$ cat src/rtl/pc_pkg.sv
// rtl/pc_pkg.sv - shared types and default constants for the fetch-stage PC unit
package pc_pkg;

    typedef enum logic [1:0] {
        BOOT = 2'd0,
        RUN  = 2'd1,
        HALT = 2'd2
    } pc_state_e;

    localparam int PC_ADDR_W    = 16;
    localparam int PC_RESET_VEC = 'h0;
    localparam int PC_EXC_VEC   = 'h8;
    localparam int PC_RAS_DEPTH = 4;

endpackage

$ cat src/rtl/pc_ras.sv
// rtl/pc_ras.sv - circular return-address stack with saturating count and underflow pulse
module pc_ras
    import pc_pkg::*;
#(
    parameter int RAS_DEPTH = PC_RAS_DEPTH,
    parameter int ADDR_W    = PC_ADDR_W
) (
    input  logic              clk,
    input  logic              rst,
    input  logic              push,
    input  logic              pop,
    input  logic              clear,
    input  logic [ADDR_W-1:0] push_data,
    output logic [ADDR_W-1:0] top,
    output logic              empty,
    output logic              underflow
);

    localparam int PTR_W = $clog2(RAS_DEPTH);
    localparam int CNT_W = PTR_W + 1;
    localparam logic [CNT_W-1:0] FULL = CNT_W'(RAS_DEPTH);

    logic [ADDR_W-1:0] mem [RAS_DEPTH];
    logic [PTR_W-1:0]  top_ptr;
    logic [CNT_W-1:0]  count;
    logic              has_entry;
    logic              do_push;
    logic              do_pop;
    logic              do_swap;
    logic [PTR_W-1:0]  wr_ptr;

    assign has_entry = (count != '0);
    // call+ret together replaces the top in place; with an empty stack it degrades to a plain push
    assign do_swap   = push & pop & has_entry & ~clear;
    assign do_push   = push & ~do_swap & ~clear;
    assign do_pop    = pop & ~push & has_entry & ~clear;
    assign wr_ptr    = do_swap ? top_ptr : top_ptr + PTR_W'(1);

    always_ff @(posedge clk or negedge rst) begin
        if (!rst) begin
            top_ptr   <= '0;
            count     <= '0;
            underflow <= 1'b0;
        end else begin
            underflow <= pop & ~has_entry & ~clear;
            if (clear) begin
                count <= '0;
            end else if (do_push) begin
                top_ptr <= wr_ptr;
                if (count != FULL) begin
                    count <= count + CNT_W'(1);
                end
            end else if (do_pop) begin
                top_ptr <= top_ptr - PTR_W'(1);
                count   <= count - CNT_W'(1);
            end
        end
    end

    always_ff @(posedge clk) begin
        if (do_push | do_swap) begin
            mem[wr_ptr] <= push_data;
        end
    end

    assign top   = mem[top_ptr];
    assign empty = ~has_entry;

endmodule

$ cat src/rtl/if_pc_ctrl.sv
// rtl/if_pc_ctrl.sv - fetch PC register, boot/run/halt FSM and next-pc selection with RAS prediction
module if_pc_ctrl
    import pc_pkg::*;
#(
    parameter int ADDR_W    = PC_ADDR_W,
    parameter int STEP      = 1,
    parameter int RESET_VEC = PC_RESET_VEC,
    parameter int EXC_VEC   = PC_EXC_VEC,
    parameter int RAS_DEPTH = PC_RAS_DEPTH
) (
    input  logic              clk,
    input  logic              rst,
    input  logic              halt_i,
    input  logic              stall_i,
    input  logic              rom_ready,
    input  logic              br_valid,
    input  logic [ADDR_W-1:0] br_target,
    input  logic              exc_valid,
    input  logic              call_i,
    input  logic [ADDR_W-1:0] link_addr,
    input  logic              ret_i,
    output logic              ce,
    output logic [ADDR_W-1:0] pc,
    output logic              ras_empty,
    output logic              ras_underflow
);

    localparam logic [ADDR_W-1:0] RST_PC = ADDR_W'(RESET_VEC);
    localparam logic [ADDR_W-1:0] EXC_PC = ADDR_W'(EXC_VEC);
    localparam logic [ADDR_W-1:0] INC    = ADDR_W'(STEP);

    pc_state_e         state;
    logic              run;
    logic              ret_hit;
    logic [ADDR_W-1:0] ras_top;
    logic [ADDR_W-1:0] next_pc;

    // a halt request takes precedence over everything else arriving in RUN, so the RAS stays untouched
    assign run     = (state == RUN) & ~halt_i;
    assign ret_hit = ret_i & ~ras_empty;

    pc_ras #(
        .RAS_DEPTH (RAS_DEPTH),
        .ADDR_W    (ADDR_W)
    ) u_ras (
        .clk       (clk),
        .rst       (rst),
        .push      (run & call_i),
        .pop       (run & ret_i),
        .clear     (run & exc_valid),
        .push_data (link_addr),
        .top       (ras_top),
        .empty     (ras_empty),
        .underflow (ras_underflow)
    );

    always_comb begin
        next_pc = pc;
        if (exc_valid) begin
            next_pc = EXC_PC;
        end else if (br_valid) begin
            next_pc = br_target;
        end else if (ret_hit) begin
            next_pc = ras_top;
        end else if (stall_i | ~rom_ready) begin
            next_pc = pc;
        end else begin
            next_pc = pc + INC;
        end
    end

    always_ff @(posedge clk or negedge rst) begin
        if (!rst) begin
            state <= BOOT;
            pc    <= RST_PC;
            ce    <= 1'b0;
        end else begin
            case (state)
                BOOT: begin
                    state <= RUN;
                    ce    <= 1'b1;
                end
                RUN: begin
                    if (halt_i) begin
                        state <= HALT;
                        ce    <= 1'b0;
                    end else begin
                        pc <= next_pc;
                    end
                end
                HALT: begin
                    if (exc_valid) begin
                        state <= RUN;
                        ce    <= 1'b1;
                        pc    <= EXC_PC;
                    end else if (!halt_i) begin
                        state <= RUN;
                        ce    <= 1'b1;
                    end
                end
                default: begin
                    state <= BOOT;
                    ce    <= 1'b0;
                end
            endcase
        end
    end

endmodule

$ cat config.mk
export PLATFORM = asap7
export DESIGN_NAME = if_pc_ctrl
export DESIGN_NICKNAME = d
export VERILOG_FILES = /design/src/rtl/pc_pkg.sv /design/src/rtl/pc_ras.sv /design/src/rtl/if_pc_ctrl.sv
export SDC_FILE = /design/constraint.sdc
export NUM_CORES = 1
export LEC_CHECK = 0
export BUFFER_PORTS_ARGS = -buffer_cell BUFx2_ASAP7_75t_R
export CAP_MARGIN = 30
export CORE_AREA = 1 1 15.5 15.7
export CORNER = BC
export DETAILED_ROUTE_END_ITERATION = 10
export DIE_AREA = 0 0 16.5 16.7
export PLACE_DENSITY_LB_ADDON = 0.1
export SLEW_MARGIN = 20
export SYNTH_ARGS = -nofsm -noshare
export SYNTH_HDL_FRONTEND = slang
export SYNTH_HIERARCHICAL = 1
export SYNTH_MINIMUM_KEEP_SIZE = 0
export SYNTH_SLANG_ARGS = --single-unit
$ cat constraint.sdc
# times in ps, capacitances in fF
create_clock -name clk -period 875 [get_ports clk]
set_clock_uncertainty 10 [all_clocks]
set_input_delay 262.5 -clock clk [delete_from_list [all_inputs] [get_ports clk]]
set_output_delay 262.5 -clock clk [all_outputs]
set_load 5 [all_outputs]
$ cat asap7_excerpts/config.mk
# From asap7/config.mk (excerpt)
# A value set with ?= is a default, which the design's own settings replace.
export DONT_USE_CELLS          = *x1p*_ASAP7* *xp*_ASAP7*
export DONT_USE_CELLS          += SDF* ICG*
export IO_PLACER_H             ?= M4
export IO_PLACER_V             ?= M5
export PLACE_DENSITY ?= 0.60
export MIN_ROUTING_LAYER       ?= M2
export MIN_CLK_ROUTING_LAYER   ?= M4
export MAX_ROUTING_LAYER       ?= M7
$ cat asap7_excerpts/tech.lef
# From asap7/lef/asap7_tech_1x_201209.lef (excerpt)
LAYER M1
  TYPE ROUTING ;
  DIRECTION VERTICAL ;
  PITCH 0.036 ;
  WIDTH 0.018 ;
END M1
LAYER M2
  TYPE ROUTING ;
  DIRECTION HORIZONTAL ;
  WIDTH 0.018 ;
  PITCH 0.045 0.036 ;
END M2
LAYER M3
  TYPE ROUTING ;
  DIRECTION VERTICAL ;
  PITCH 0.036 ;
  WIDTH 0.018 ;
END M3
LAYER M4
  TYPE ROUTING ;
  DIRECTION HORIZONTAL ;
  PITCH 0.048 ;
  WIDTH 0.024 ;
END M4
LAYER M5
  TYPE ROUTING ;
  DIRECTION VERTICAL ;
  PITCH 0.048 ;
  WIDTH 0.024 ;
END M5
LAYER M6
  TYPE ROUTING ;
  DIRECTION HORIZONTAL ;
  PITCH 0.064 ;
  WIDTH 0.032 ;
END M6
LAYER M7
  TYPE ROUTING ;
  DIRECTION VERTICAL ;
  PITCH 0.064 ;
  WIDTH 0.032 ;
  TYPE ROUTING ;
  DIRECTION VERTICAL ;
END M7
# From asap7/lef/asap7sc7p5t_28_R_1x_220121a.lef (excerpt)
SITE asap7sc7p5t
  CLASS CORE ;
  SIZE 0.054 BY 0.270 ;
END asap7sc7p5t
$ cat asap7_excerpts/setRC.tcl
# From asap7/setRC.tcl (excerpt)
# kohm/um and fF/um, for estimates until the routed wires are extracted.
set_layer_rc -layer M2 -resistance 4.62311E-02 -capacitance 1.84542E-01
set_layer_rc -layer M3 -resistance 3.63251E-02 -capacitance 1.53955E-01
set_layer_rc -layer M4 -resistance 2.03083E-02 -capacitance 1.89434E-01
set_layer_rc -layer M5 -resistance 1.93005E-02 -capacitance 1.71593E-01
set_layer_rc -layer M6 -resistance 1.18619E-02 -capacitance 1.76146E-01
set_layer_rc -layer M7 -resistance 1.25311E-02 -capacitance 1.47030E-01
set_wire_rc -signal -resistance 3.23151E-02 -capacitance 1.73323E-01
set_wire_rc -clock -resistance 5.13971E-02 -capacitance 1.44549E-01
$ cat asap7_excerpts/cells.lib
/* An excerpt, not the whole library; the values are those that the flow read. Cells: for some kinds
   of gate, the type with the most total area after synthesis. It also covers part of the worst
   setup path after synthesis. Delay tables are given for some arcs of that path, cut to the rows
   and columns near its slews and loads. Of an arc's conditions, only those that set its delay on
   the path are kept. All files have the units and conditions of the first. Other cells, attributes
   and tables are omitted. */
/* asap7/lib/NLDM/asap7sc7p5t_AO_RVT_FF_nldm_211120.lib.gz */
library (asap7sc7p5t_AO_RVT_FF_nldm_211120) {
  delay_model : table_lookup;
  capacitive_load_unit (1,ff);
  leakage_power_unit : "1pW";
  time_unit : "1ps";
  voltage_unit : "1V";
  input_threshold_pct_fall : 50;
  input_threshold_pct_rise : 50;
  nom_temperature : 0;
  nom_voltage : 0.77;
  output_threshold_pct_fall : 50;
  output_threshold_pct_rise : 50;
  slew_lower_threshold_pct_fall : 10;
  slew_lower_threshold_pct_rise : 10;
  slew_upper_threshold_pct_fall : 90;
  slew_upper_threshold_pct_rise : 90;
  operating_conditions (PVT_0P77V_0C) {
    process : 1;
    temperature : 0;
    voltage : 0.77;
  }
  lu_table_template (delay_template_7x7_x1) {
    variable_1 : input_net_transition;
    variable_2 : total_output_net_capacitance;
  }
  cell (AO211x2_ASAP7_75t_R) {
    area : 0.23328;
    leakage_power () {
      value : 124.736;
    }
    pin (Y) {
      direction : output;
      function : "(A1 * A2) + (B) + (C)";
    }
    pin (A1) {
      direction : input;
      capacitance : 0.99904;
    }
    pin (A2) {
      direction : input;
      capacitance : 0.946684;
    }
    pin (B) {
      direction : input;
      capacitance : 0.903784;
    }
    pin (C) {
      direction : input;
      capacitance : 0.944065;
    }
  }
  cell (AOI21x1_ASAP7_75t_R) {
    area : 0.11664;
    pin (Y) {
      direction : output;
      function : "(!A1 * !B) + (!A2 * !B)";
      timing () {
        related_pin : "A1";
        timing_sense : negative_unate;
        timing_type : combinational;
        cell_rise (delay_template_7x7_x1) {
          index_1 ("10, 20");
          index_2 ("0.36, 0.72");
          values ( \
            "6.90835, 8.06032", \
            "8.19471, 9.52115" \
          );
        }
      }
    }
    pin (A1) {
      direction : input;
      capacitance : 1.23979;
    }
    pin (A2) {
      direction : input;
      capacitance : 1.08977;
    }
    pin (B) {
      direction : input;
      capacitance : 1.24162;
    }
  }
}
/* asap7/lib/NLDM/asap7sc7p5t_INVBUF_RVT_FF_nldm_220122.lib.gz */
library (asap7sc7p5t_INVBUF_RVT_FF_nldm_211120) {
  lu_table_template (delay_template_7x7_x1) {
    variable_1 : input_net_transition;
    variable_2 : total_output_net_capacitance;
  }
  cell (BUFx2_ASAP7_75t_R) {
    area : 0.0729;
    pin (Y) {
      direction : output;
      function : "A";
      timing () {
        related_pin : "A";
        timing_sense : positive_unate;
        timing_type : combinational;
        cell_fall (delay_template_7x7_x1) {
          index_1 ("10, 20");
          index_2 ("2.88, 5.76, 11.52, 23.04");
          values ( \
            "17.2451, 21.0313, 27.9712, 41.4448", \
            "20.3794, 24.1683, 31.066, 44.5322" \
          );
        }
      }
    }
    pin (A) {
      direction : input;
      capacitance : 0.577042;
    }
  }
  cell (INVx1_ASAP7_75t_R) {
    area : 0.04374;
    leakage_power () {
      value : 32.6162;
    }
    pin (Y) {
      direction : output;
      function : "!A";
      timing () {
        related_pin : "A";
        timing_sense : negative_unate;
        timing_type : combinational;
        cell_rise (delay_template_7x7_x1) {
          index_1 ("5, 10");
          index_2 ("0.72, 1.44");
          values ( \
            "5.14806, 7.10554", \
            "6.61307, 8.77241" \
          );
        }
        cell_fall (delay_template_7x7_x1) {
          index_1 ("5, 10, 20, 40, 80, 160");
          index_2 ("0.72, 1.44, 2.88, 5.76");
          values ( \
            "4.69356, 6.37879, 9.72935, 16.3992", \
            "5.91043, 7.93671, 11.3697, 17.9746", \
            "7.4414, 10.1602, 14.3589, 21.2492", \
            "9.35102, 13.0167, 18.6943, 27.2499", \
            "11.6061, 16.525, 24.021, 35.6269", \
            "14.0438, 20.6049, 30.6629, 45.8437" \
          );
        }
      }
    }
    pin (A) {
      direction : input;
      capacitance : 0.683716;
    }
  }
}
/* asap7/lib/NLDM/asap7sc7p5t_OA_RVT_FF_nldm_211120.lib.gz */
library (asap7sc7p5t_OA_RVT_FF_nldm_211120) {
  lu_table_template (delay_template_7x7_x1) {
    variable_1 : input_net_transition;
    variable_2 : total_output_net_capacitance;
  }
  cell (OA33x2_ASAP7_75t_R) {
    area : 0.1458;
    pin (Y) {
      direction : output;
      function : "(A1 * B1) + (A1 * B2) + (A1 * B3) + (A2 * B1) + (A2 * B2) + (A2 * B3) + (A3 * B1) + (A3 * B2) + (A3 * B3)";
      timing () {
        related_pin : "B2";
        timing_sense : positive_unate;
        timing_type : combinational;
        when : "(A1 * !A2 * !A3 * !B1 * !B3)";
        cell_fall (delay_template_7x7_x1) {
          index_1 ("10, 20");
          index_2 ("1.44, 2.88, 5.76");
          values ( \
            "26.7269, 30.0298, 35.2337", \
            "28.9022, 32.1996, 37.3941" \
          );
        }
      }
    }
    pin (A1) {
      direction : input;
      capacitance : 0.578531;
    }
    pin (A2) {
      direction : input;
      capacitance : 0.549407;
    }
    pin (A3) {
      direction : input;
      capacitance : 0.613542;
    }
    pin (B1) {
      direction : input;
      capacitance : 0.612837;
    }
    pin (B2) {
      direction : input;
      capacitance : 0.593412;
    }
    pin (B3) {
      direction : input;
      capacitance : 0.648884;
    }
  }
  cell (OAI21x1_ASAP7_75t_R) {
    area : 0.11664;
    leakage_power () {
      value : 91.5746;
    }
    pin (Y) {
      direction : output;
      function : "(!A1 * !A2) + (!B)";
    }
    pin (A1) {
      direction : input;
      capacitance : 1.23921;
    }
    pin (A2) {
      direction : input;
      capacitance : 1.07892;
    }
    pin (B) {
      direction : input;
      capacitance : 1.37889;
    }
  }
}
/* asap7/lib/NLDM/asap7sc7p5t_SIMPLE_RVT_FF_nldm_211120.lib.gz */
library (asap7sc7p5t_SIMPLE_RVT_FF_nldm_250407) {
  lu_table_template (delay_template_7x7) {
    variable_1 : input_net_transition;
    variable_2 : total_output_net_capacitance;
  }
  cell (AND2x2_ASAP7_75t_R) {
    area : 0.08748;
    pin (Y) {
      direction : output;
      function : "(A * B)";
      timing () {
        related_pin : "B";
        timing_sense : positive_unate;
        timing_type : combinational;
        cell_rise (delay_template_7x7) {
          index_1 ("10, 20");
          index_2 ("1.44, 2.88, 5.76");
          values ( \
            "16.0074, 18.5079, 22.8394", \
            "18.674, 21.1732, 25.5252" \
          );
        }
      }
    }
    pin (A) {
      direction : input;
      capacitance : 0.565527;
    }
    pin (B) {
      direction : input;
      capacitance : 0.577011;
    }
  }
  cell (FAx1_ASAP7_75t_R) {
    area : 0.20412;
    pin (CON) {
      direction : output;
      function : "(!A * !B) + (!A * !CI) + (!B * !CI)";
      timing () {
        related_pin : "CI";
        timing_sense : negative_unate;
        timing_type : combinational;
        when : "(!A * B)";
        cell_rise (delay_template_7x7) {
          index_1 ("10, 20");
          index_2 ("1.44, 2.88, 5.76");
          values ( \
            "18.8075, 26.4331, 41.4159", \
            "21.8717, 29.5052, 44.5427" \
          );
        }
      }
    }
    pin (SN) {
      direction : output;
      function : "(A * B * !CI) + (A * !B * CI) + (!A * B * CI) + (!A * !B * !CI)";
    }
    pin (A) {
      direction : input;
      capacitance : 2.04328;
    }
    pin (B) {
      direction : input;
      capacitance : 2.24198;
    }
    pin (CI) {
      direction : input;
      capacitance : 1.65129;
    }
  }
  cell (OR5x1_ASAP7_75t_R) {
    area : 0.11664;
    cell_leakage_power : 60.5018;
    leakage_power () {
      value : 60.5018;
    }
    pin (Y) {
      direction : output;
      function : "(A) + (B) + (C) + (D) + (E)";
    }
    pin (A) {
      direction : input;
      capacitance : 0.56734;
    }
    pin (B) {
      direction : input;
      capacitance : 0.522478;
    }
    pin (C) {
      direction : input;
      capacitance : 0.520474;
    }
    pin (D) {
      direction : input;
      capacitance : 0.52088;
    }
    pin (E) {
      direction : input;
      capacitance : 0.561649;
    }
  }
}
/* asap7/lib/NLDM/asap7sc7p5t_SEQ_RVT_FF_nldm_220123.lib */
library (asap7sc7p5t_SEQ_RVT_FF_nldm_220123) {
  cell (DFFHQNx1_ASAP7_75t_R) {
    area : 0.2916;
    leakage_power () {
      value : 150.698;
    }
    pin (QN) {
      direction : output;
      function : "IQN";
    }
    pin (CLK) {
      direction : input;
      capacitance : 0.52201;
    }
    pin (D) {
      direction : input;
      capacitance : 0.62135;
    }
    ff (IQN,IQNN) {
      clocked_on : "CLK";
      next_state : "!D";
    }
  }
}
Yosys cells after proc, flatten, opt, wreduce, memory -nomap -nowiden. Memories as Yosys holds them, arrays and structs flattened. Cells that the tools add are included.

Bitwise logic cells: 23. Equality and inequality tests: 9. Reduce and logical (&&, ||, !) cells: 9. $add $sub $neg: 5. Multiplexer cells: 24.

Operators by type and width (number): 2-to-1 mux 16 bit (6); one-hot mux 16 bit (2 select lines) (1); adder 16 x 1 -> 16 bit, second input constant (1); AND 1 bit (15); 2-to-1 mux 2 bit (6); 2-to-1 mux 3 bit (4); != test 2 bit, second input constant (3); != test 3 bit, second input constant (2); inverter 1 bit (6); one-hot mux 2 bit (3 select lines) (1); AND reduction 2 bit (3); nonzero test 3 bit (2); 2-to-1 mux 1 bit (5); != test 5 bit, second input constant (1); AND reduction 4 bit (1); nonzero test 2 bit (2); adder 3 x 1 -> 3 bit, second input constant (1); != test 3 x 2 -> 1 bit, second input constant (1); one-hot mux 1 bit (3 select lines) (1); subtractor 3 x 1 -> 3 bit, second input constant (1); adder 2 x 1 -> 2 bit, second input constant (1); == test 2 x 1 -> 1 bit, second input constant (1); == test 2 bit, second input constant (1); logical NOT 2 bit (1); other kinds (2) (3).

Logic and storage cells: 77. Flip-flop bits (word level): 25. RAM bits: 64. Memories kept: 1. Input bits: 41.

Memory list: u_ras.mem (depth 4, bits a word 16, rd ports 1, clocked after memory_dff 0, write ports 1, line pc_ras.sv:23) `logic [ADDR_W-1:0] mem [RAS_DEPTH];`.

Depth between registers and ports, before layout.
Depth after elaboration: 12. Gate-level depth with buffers: 11. Mapped depth without buffers: 10.

Cells and area by module. Netlist, hierarchy kept.

By module, submodules not included: pc_ras (sequential area each 20.937 um2, times used 1, cells each 538, area an instance 71.398 um2); if_pc_ctrl (sequential area each 6.823 um2, times used 1, cells each 167, area an instance 21.185 um2).

Worst setup path after synthesis. OpenSTA, ideal clock, no wires.

Path type: input -> register. Start: input halt_i. End: register u_ras.count[2]. Arrival time: 442.1 ps. Stages: 11. Data required time: 849.8 ps. Path slack: 407.8 ps. Path through: INVx1 -> AND3x1 -> AND2x2 -> INVx1 -> BUFx2 -> AO211x2 -> FAx1 -> INVx1 -> AND3x1 -> OA33x2 -> AOI21x1.

Cells in the longest elaborated chain, start to end: 11. Elaborated cells between the ends (all ways): 21.

RTL lines: start, declared (line if_pc_ctrl.sv:13) `input logic halt_i,`; inverter 1 bit (*) (line if_pc_ctrl.sv:39) `assign run = (state == RUN) & ~halt_i;`; AND 1 bit (*) (line if_pc_ctrl.sv:39); AND 1 bit, on equally long branches (line if_pc_ctrl.sv:48, if_pc_ctrl.sv:49); AND 1 bit (3 in series) (line pc_ras.sv:34) `assign do_swap = push & pop & has_entry & ~clear;`; inverter 1 bit (line pc_ras.sv:35) `assign do_push = push & ~do_swap & ~clear;`; AND 1 bit (2 in series) (line pc_ras.sv:35); != test 3 x 2 -> 1 bit (no source line) (tied with other cells); AND reduction 2 bit (no source line) or 2-to-1 mux 3 bit (tied branches); end signal, assigned (line pc_ras.sv:51) `count <= count + CNT_W'(1);`; end signal, assigned (line pc_ras.sv:55) `count <= count - CNT_W'(1);`; end, declared (line pc_ras.sv:25) `logic [CNT_W-1:0] count;`.

Every way passes the cells marked *; elsewhere a longest branch is shown, timed or not. A chain may end at the register's enable or synchronous reset.

Final worst setup path.
Start: input halt_i. End: memory u_ras/mem[1][14] (netlist bit).

Cells in the longest elaborated chain, start to end: 12. Elaborated cells between the ends (all ways): 16.

RTL lines: inverter 1 bit (*) (line if_pc_ctrl.sv:39); AND 1 bit (*) (line if_pc_ctrl.sv:39); AND 1 bit, on equally long branches (line if_pc_ctrl.sv:48, if_pc_ctrl.sv:49); AND 1 bit (3 in series) (line pc_ras.sv:34); inverter 1 bit (line pc_ras.sv:35); AND 1 bit (2 in series) (line pc_ras.sv:35); bitwise OR 1 bit (line pc_ras.sv:61) `if (do_push | do_swap) begin`; 2-to-1 mux 1 bit (line pc_ras.sv:61); 2-to-1 mux 1 bit (not written as such) (line pc_ras.sv:62) `mem[wr_ptr] <= push_data;`; end, declared (line pc_ras.sv:23).

Marked as above.

Cells and area after synthesis, for the excerpt's cell types.
Instances and area: DFFHQNx1 (number 64, area 18.662 um2); AO211x2 (number 33, area 7.698 um2); OAI21x1 (number 47, area 5.482 um2); OR5x1 (number 33, area 3.849 um2); INVx1 (number 81, area 3.543 um2); BUFx2 (number 45, area 3.280 um2); AND2x2 (number 24, area 2.100 um2); AOI21x1 (number 4, area 0.467 um2); FAx1 (number 1, area 0.204 um2); OA33x2 (number 1, area 0.146 um2); types not in the excerpt (39) (number 372, area 47.152 um2); all cells (number 705, area 92.583 um2).

Cell delays on the worst setup path before layout. OpenSTA, ideal clock, no wires.

Path type: input -> register. Arrival at the input port: 262.5 ps.

Arc by arc: INVx1 (pins A->Y, edge in and out fall->rise, input slew 0.0 ps, fanout 1, load capacitance 0.65 fF, cell delay 3.5 ps); AND3x1 (pins C->Y, edge in and out rise->rise, input slew 4.6 ps, fanout 3, load capacitance 1.73 fF, cell delay 20.6 ps); AND2x2 (pins B->Y, edge in and out rise->rise, input slew 15.8 ps, fanout 2, load capacitance 1.26 fF, cell delay 17.2 ps); INVx1 (pins A->Y, edge in and out rise->fall, input slew 8.1 ps, fanout 3, load capacitance 1.80 fF, cell delay 8.2 ps); BUFx2 (pins A->Y, edge in and out fall->fall, input slew 10.9 ps, fanout 10, load capacitance 6.03 fF, cell delay 21.6 ps); AO211x2 (pins B->Y, edge in and out fall->fall, input slew 17.9 ps, fanout 3, load capacitance 3.35 fF, cell delay 23.0 ps); FAx1 (pins CI->CON, edge in and out fall->rise, input slew 12.7 ps, fanout 4, load capacitance 2.49 fF, cell delay 25.2 ps); INVx1 (pins A->Y, edge in and out rise->fall, input slew 44.4 ps, fanout 1, load capacitance 0.63 fF, cell delay 9.1 ps); AND3x1 (pins C->Y, edge in and out fall->fall, input slew 11.9 ps, fanout 2, load capacitance 1.82 fF, cell delay 16.5 ps); OA33x2 (pins B2->Y, edge in and out fall->fall, input slew 11.4 ps, fanout 1, load capacitance 1.24 fF, cell delay 26.6 ps); AOI21x1 (pins A1->Y, edge in and out fall->rise, input slew 11.8 ps, fanout 1, load capacitance 0.62 fF, cell delay 8.0 ps).

Arrival time: 442.1 ps. Data required time: 849.8 ps. Path slack: 407.8 ps.

==> reports/qor.csv <==
metric;value;unit
CP startpoint kind;input pin;
crit-path max cell delay;87;ps
post-CTS setup buffers;0;
outcome;finished, final reports clean;
clock tree sinks;88;
hold_ws;26.6;ps
global-route wire length before repair;3340;um
port bufs;59;
Worst slew margin;32.0;%
Place WS;253;ps
post-CTS resize count;0;
Routed WL per cell;2.55;um
fin. max-slew vios;0;
post-synthesis sequential area ratio;30.0;%
Syn. warnings;33;
Slowest-stage cell, CP;OR3x1;
die height;16.7;um
Die Area;276;um^2
Final HPWL DP;1460;um
Post-synth top flop;DFFHQNx1;
Tot Pwr;0.000978;W
total global routing overflow;0;
clk buf depth;2;
setup TNS;0;ps
Design Area, Final;98.7;um^2
post-synthesis cell count;705;
Antenna diodes;0;
RSZ-0062 raised after global routing;false;
max frequency;1.73;GHz
CTS tree;built;
CP Capture Type;flip-flop;
fin crit period;576;ps
CP bufs+invs;4;
Hold Crit Class;reg -> reg;
clock latency on the worst-skew pair;50;ps
largest net degree at the start of global routing;133;
kind of critical path;in -> reg;
share of post-route cells with drive strength above 1;31.0;%
CP Max Fanout;39;
Final nets;777;
VDD IR max;3.07;mV
Final Worst Setup Slack;299;ps
Post-Syn Area per Cell;0.131;um^2
Core ar.;211;um^2
gr usage total;9.52;%
worst path cell trace;BUFx2 -> INVx1 -> AND3x1 -> AND2x2 -> INVx1 -> OR3x1 -> AOI21x1 -> BUFx6f -> OA21x2;
Root Driver;BUFx4;
Final Hold Viols;0;
drt drc;0;
initial DRC count;164;
CTS buffer count;9;
vias;6898;
Cell Area, Synth;92.6;um^2
CP delay by family, top;simple AND/OR/NAND/NOR gates;
fillcell total;1118;
cell area power density;9910;mW/mm^2
area growth from synthesis to layout;6.60;%
drt via density;8.14;
Clock transition at path regs;22;ps
H-tree levels;3;
Placement Cell Area;96.1;um^2
most common cell type on the critical path;INVx1;
max_cap viols;0;
Unique masters post-synth;49;
CP Data Arrival Time;608;ps
Die Width;16.5;um
fin crit share;65.9;%
Placer Congestion;0.532;
ys async rst share;27.3;%
Starting Density;43.9;%
Ports;60;
Final setup viols;0;
final wirelength;2160;um
DRT Pass-1 Iters;4;
number of synthesized register bits;88;
Leakage;52.0;nW
Detail Route Antenna Nets;0;
Tightest Pin Transition;217;ps
critical path required time;906;ps
num rows;54;
Hold-fix buffers, CTS;0;
vias in the first global route;6323;
-- area by class of cell --
| class | instances | area, um^2 | share of cell area, % |
|---|---|---|---|
| Multi-Input combinational cell | 463 | 55.0 | 55.7 |
| Sequential cell | 88 | 27.8 | 28.1 |
| Timing Repair Buffer | 66 | 5.47 | 5.54 |
| Inverter | 83 | 3.69 | 3.74 |
| Tap cell | 108 | 3.15 | 3.19 |
| Clock buffer | 12 | 2.03 | 2.05 |
| Tie cell | 24 | 1.05 | 1.06 |
| Clock inverter | 3 | 0.539 | 0.547 |
-- worst reg2reg max path: stages, from the launching register on --
cell	delay [ps]
DFFASRHQNx1	48
INVx1	22
AND3x1	26
AND2x2	28
INVx1	71
OR3x1	100
AOI21x1	53
BUFx6f	25
OA21x2	21
-- final timing paths --
path                                       from                to  slack, ps  cells after the start
worst min-delay path            u_ras/mem[1][4]   u_ras/mem[1][4]         27                      1
worst max register to register               ce  u_ras/mem[1][14]        462                      8
worst min register to register  u_ras/mem[1][4]   u_ras/mem[1][4]         27                      1
max in group asynchronous                   rst            pc[12]        622                      1
worst max-delay path                     halt_i  u_ras/mem[1][14]        299                      9
min in group asynchronous                   rst    u_ras/count[1]        209                      1
-- kinds of logic (layout without fill, tap and decap cells) --
kind of cell	count (synthesis)	count (layout)	synth area share, %
buffers and inverters	152	164	10.5
AND/OR/NAND/NOR	188	188	19.7
other	2	24	0.0945
adder cells (fa/ha/maj)	1	1	0.220
flip-flops	88	88	30.0
AO/OA/AOI/OAI	266	266	38.1
XOR/XNOR	8	8	1.39
-- synth_stat cells, types with 24 or more instances --
| cell | instances | share of area [%] |
|---|---|---|
| INVx1 | 81 | 3.8 |
| DFFHQNx1 | 64 | 20 |
| AO21x1 | 51 | 4.8 |
| OAI21x1 | 47 | 5.9 |
| BUFx2 | 45 | 3.5 |
| NAND2x1 | 39 | 3.7 |
| NOR2x1 | 35 | 3.3 |
| OA21x2 | 35 | 3.9 |
| AO211x2 | 33 | 8.3 |
| OR5x1 | 33 | 4.2 |
| AND2x2 | 24 | 2.3 |
| DFFASRHQNx1 | 24 | 9.8 |
-- routing by layer --
metal	wire length, um	global-route usage, %	part of all wire, %	vias to the layer above
M5	78	3.15	3.6	0
M7	0	0	0	-
M3	1040	18.3	48	350
M4	128	1.75	5.9	76
M2	916	23.4	42	3855
M6	0	0	0	0
M1	-	-	-	2617
-- report_power, final --
part           total (W)  leakage [nW]  internal (W)  switching, W
combinational   0.000533          37.7      0.000241      0.000292
sequential      0.000318          12.1      0.000259     0.0000594
clock           0.000127          2.09     0.0000658     0.0000613
total           0.000978          52.0      0.000566      0.000413
-- sequential cells by signal, indices dropped and copies added (netlist names) --
signal           cells
ce                   1
pc                  16
state                1
u_ras/count          3
u_ras/mem           64
u_ras/top_ptr        2
u_ras/underflow      1
-- layout by cell type (no fill, tap or decap), drive strengths merged --
cell type and n:
OA211 22, BUF 78, OR2 10, AO211 33, TIEHI 24, AOI21 4
AO33 1, AOI22 2, FA 1, DFFHQN 64, OA21 35, AOI221 17
AND4 3, INV 85, AND5 1, AO22 6, OR5 34, OR4 7
OA33 1, XNOR2 7, CKINVDC 1, AO221 23, OAI22 1, AND2 25
NAND2 39, AO21 51, OR3 14, AND3 17, DFFASRHQN 24, XOR2 1
OAI21 47, NOR2 35, NOR3 2, AO32 23, NAND3 1
-- metrics by stage --
step | cells | util [%]
after floorplan | 727 | -
after global placement | 828 | 45.2
after detailed placement | 832 | 45.6
after CTS | 847 | 46.8
after global routing | 847 | 46.8
final | 847 | 46.8
Power figures use the tool's default switching activity.
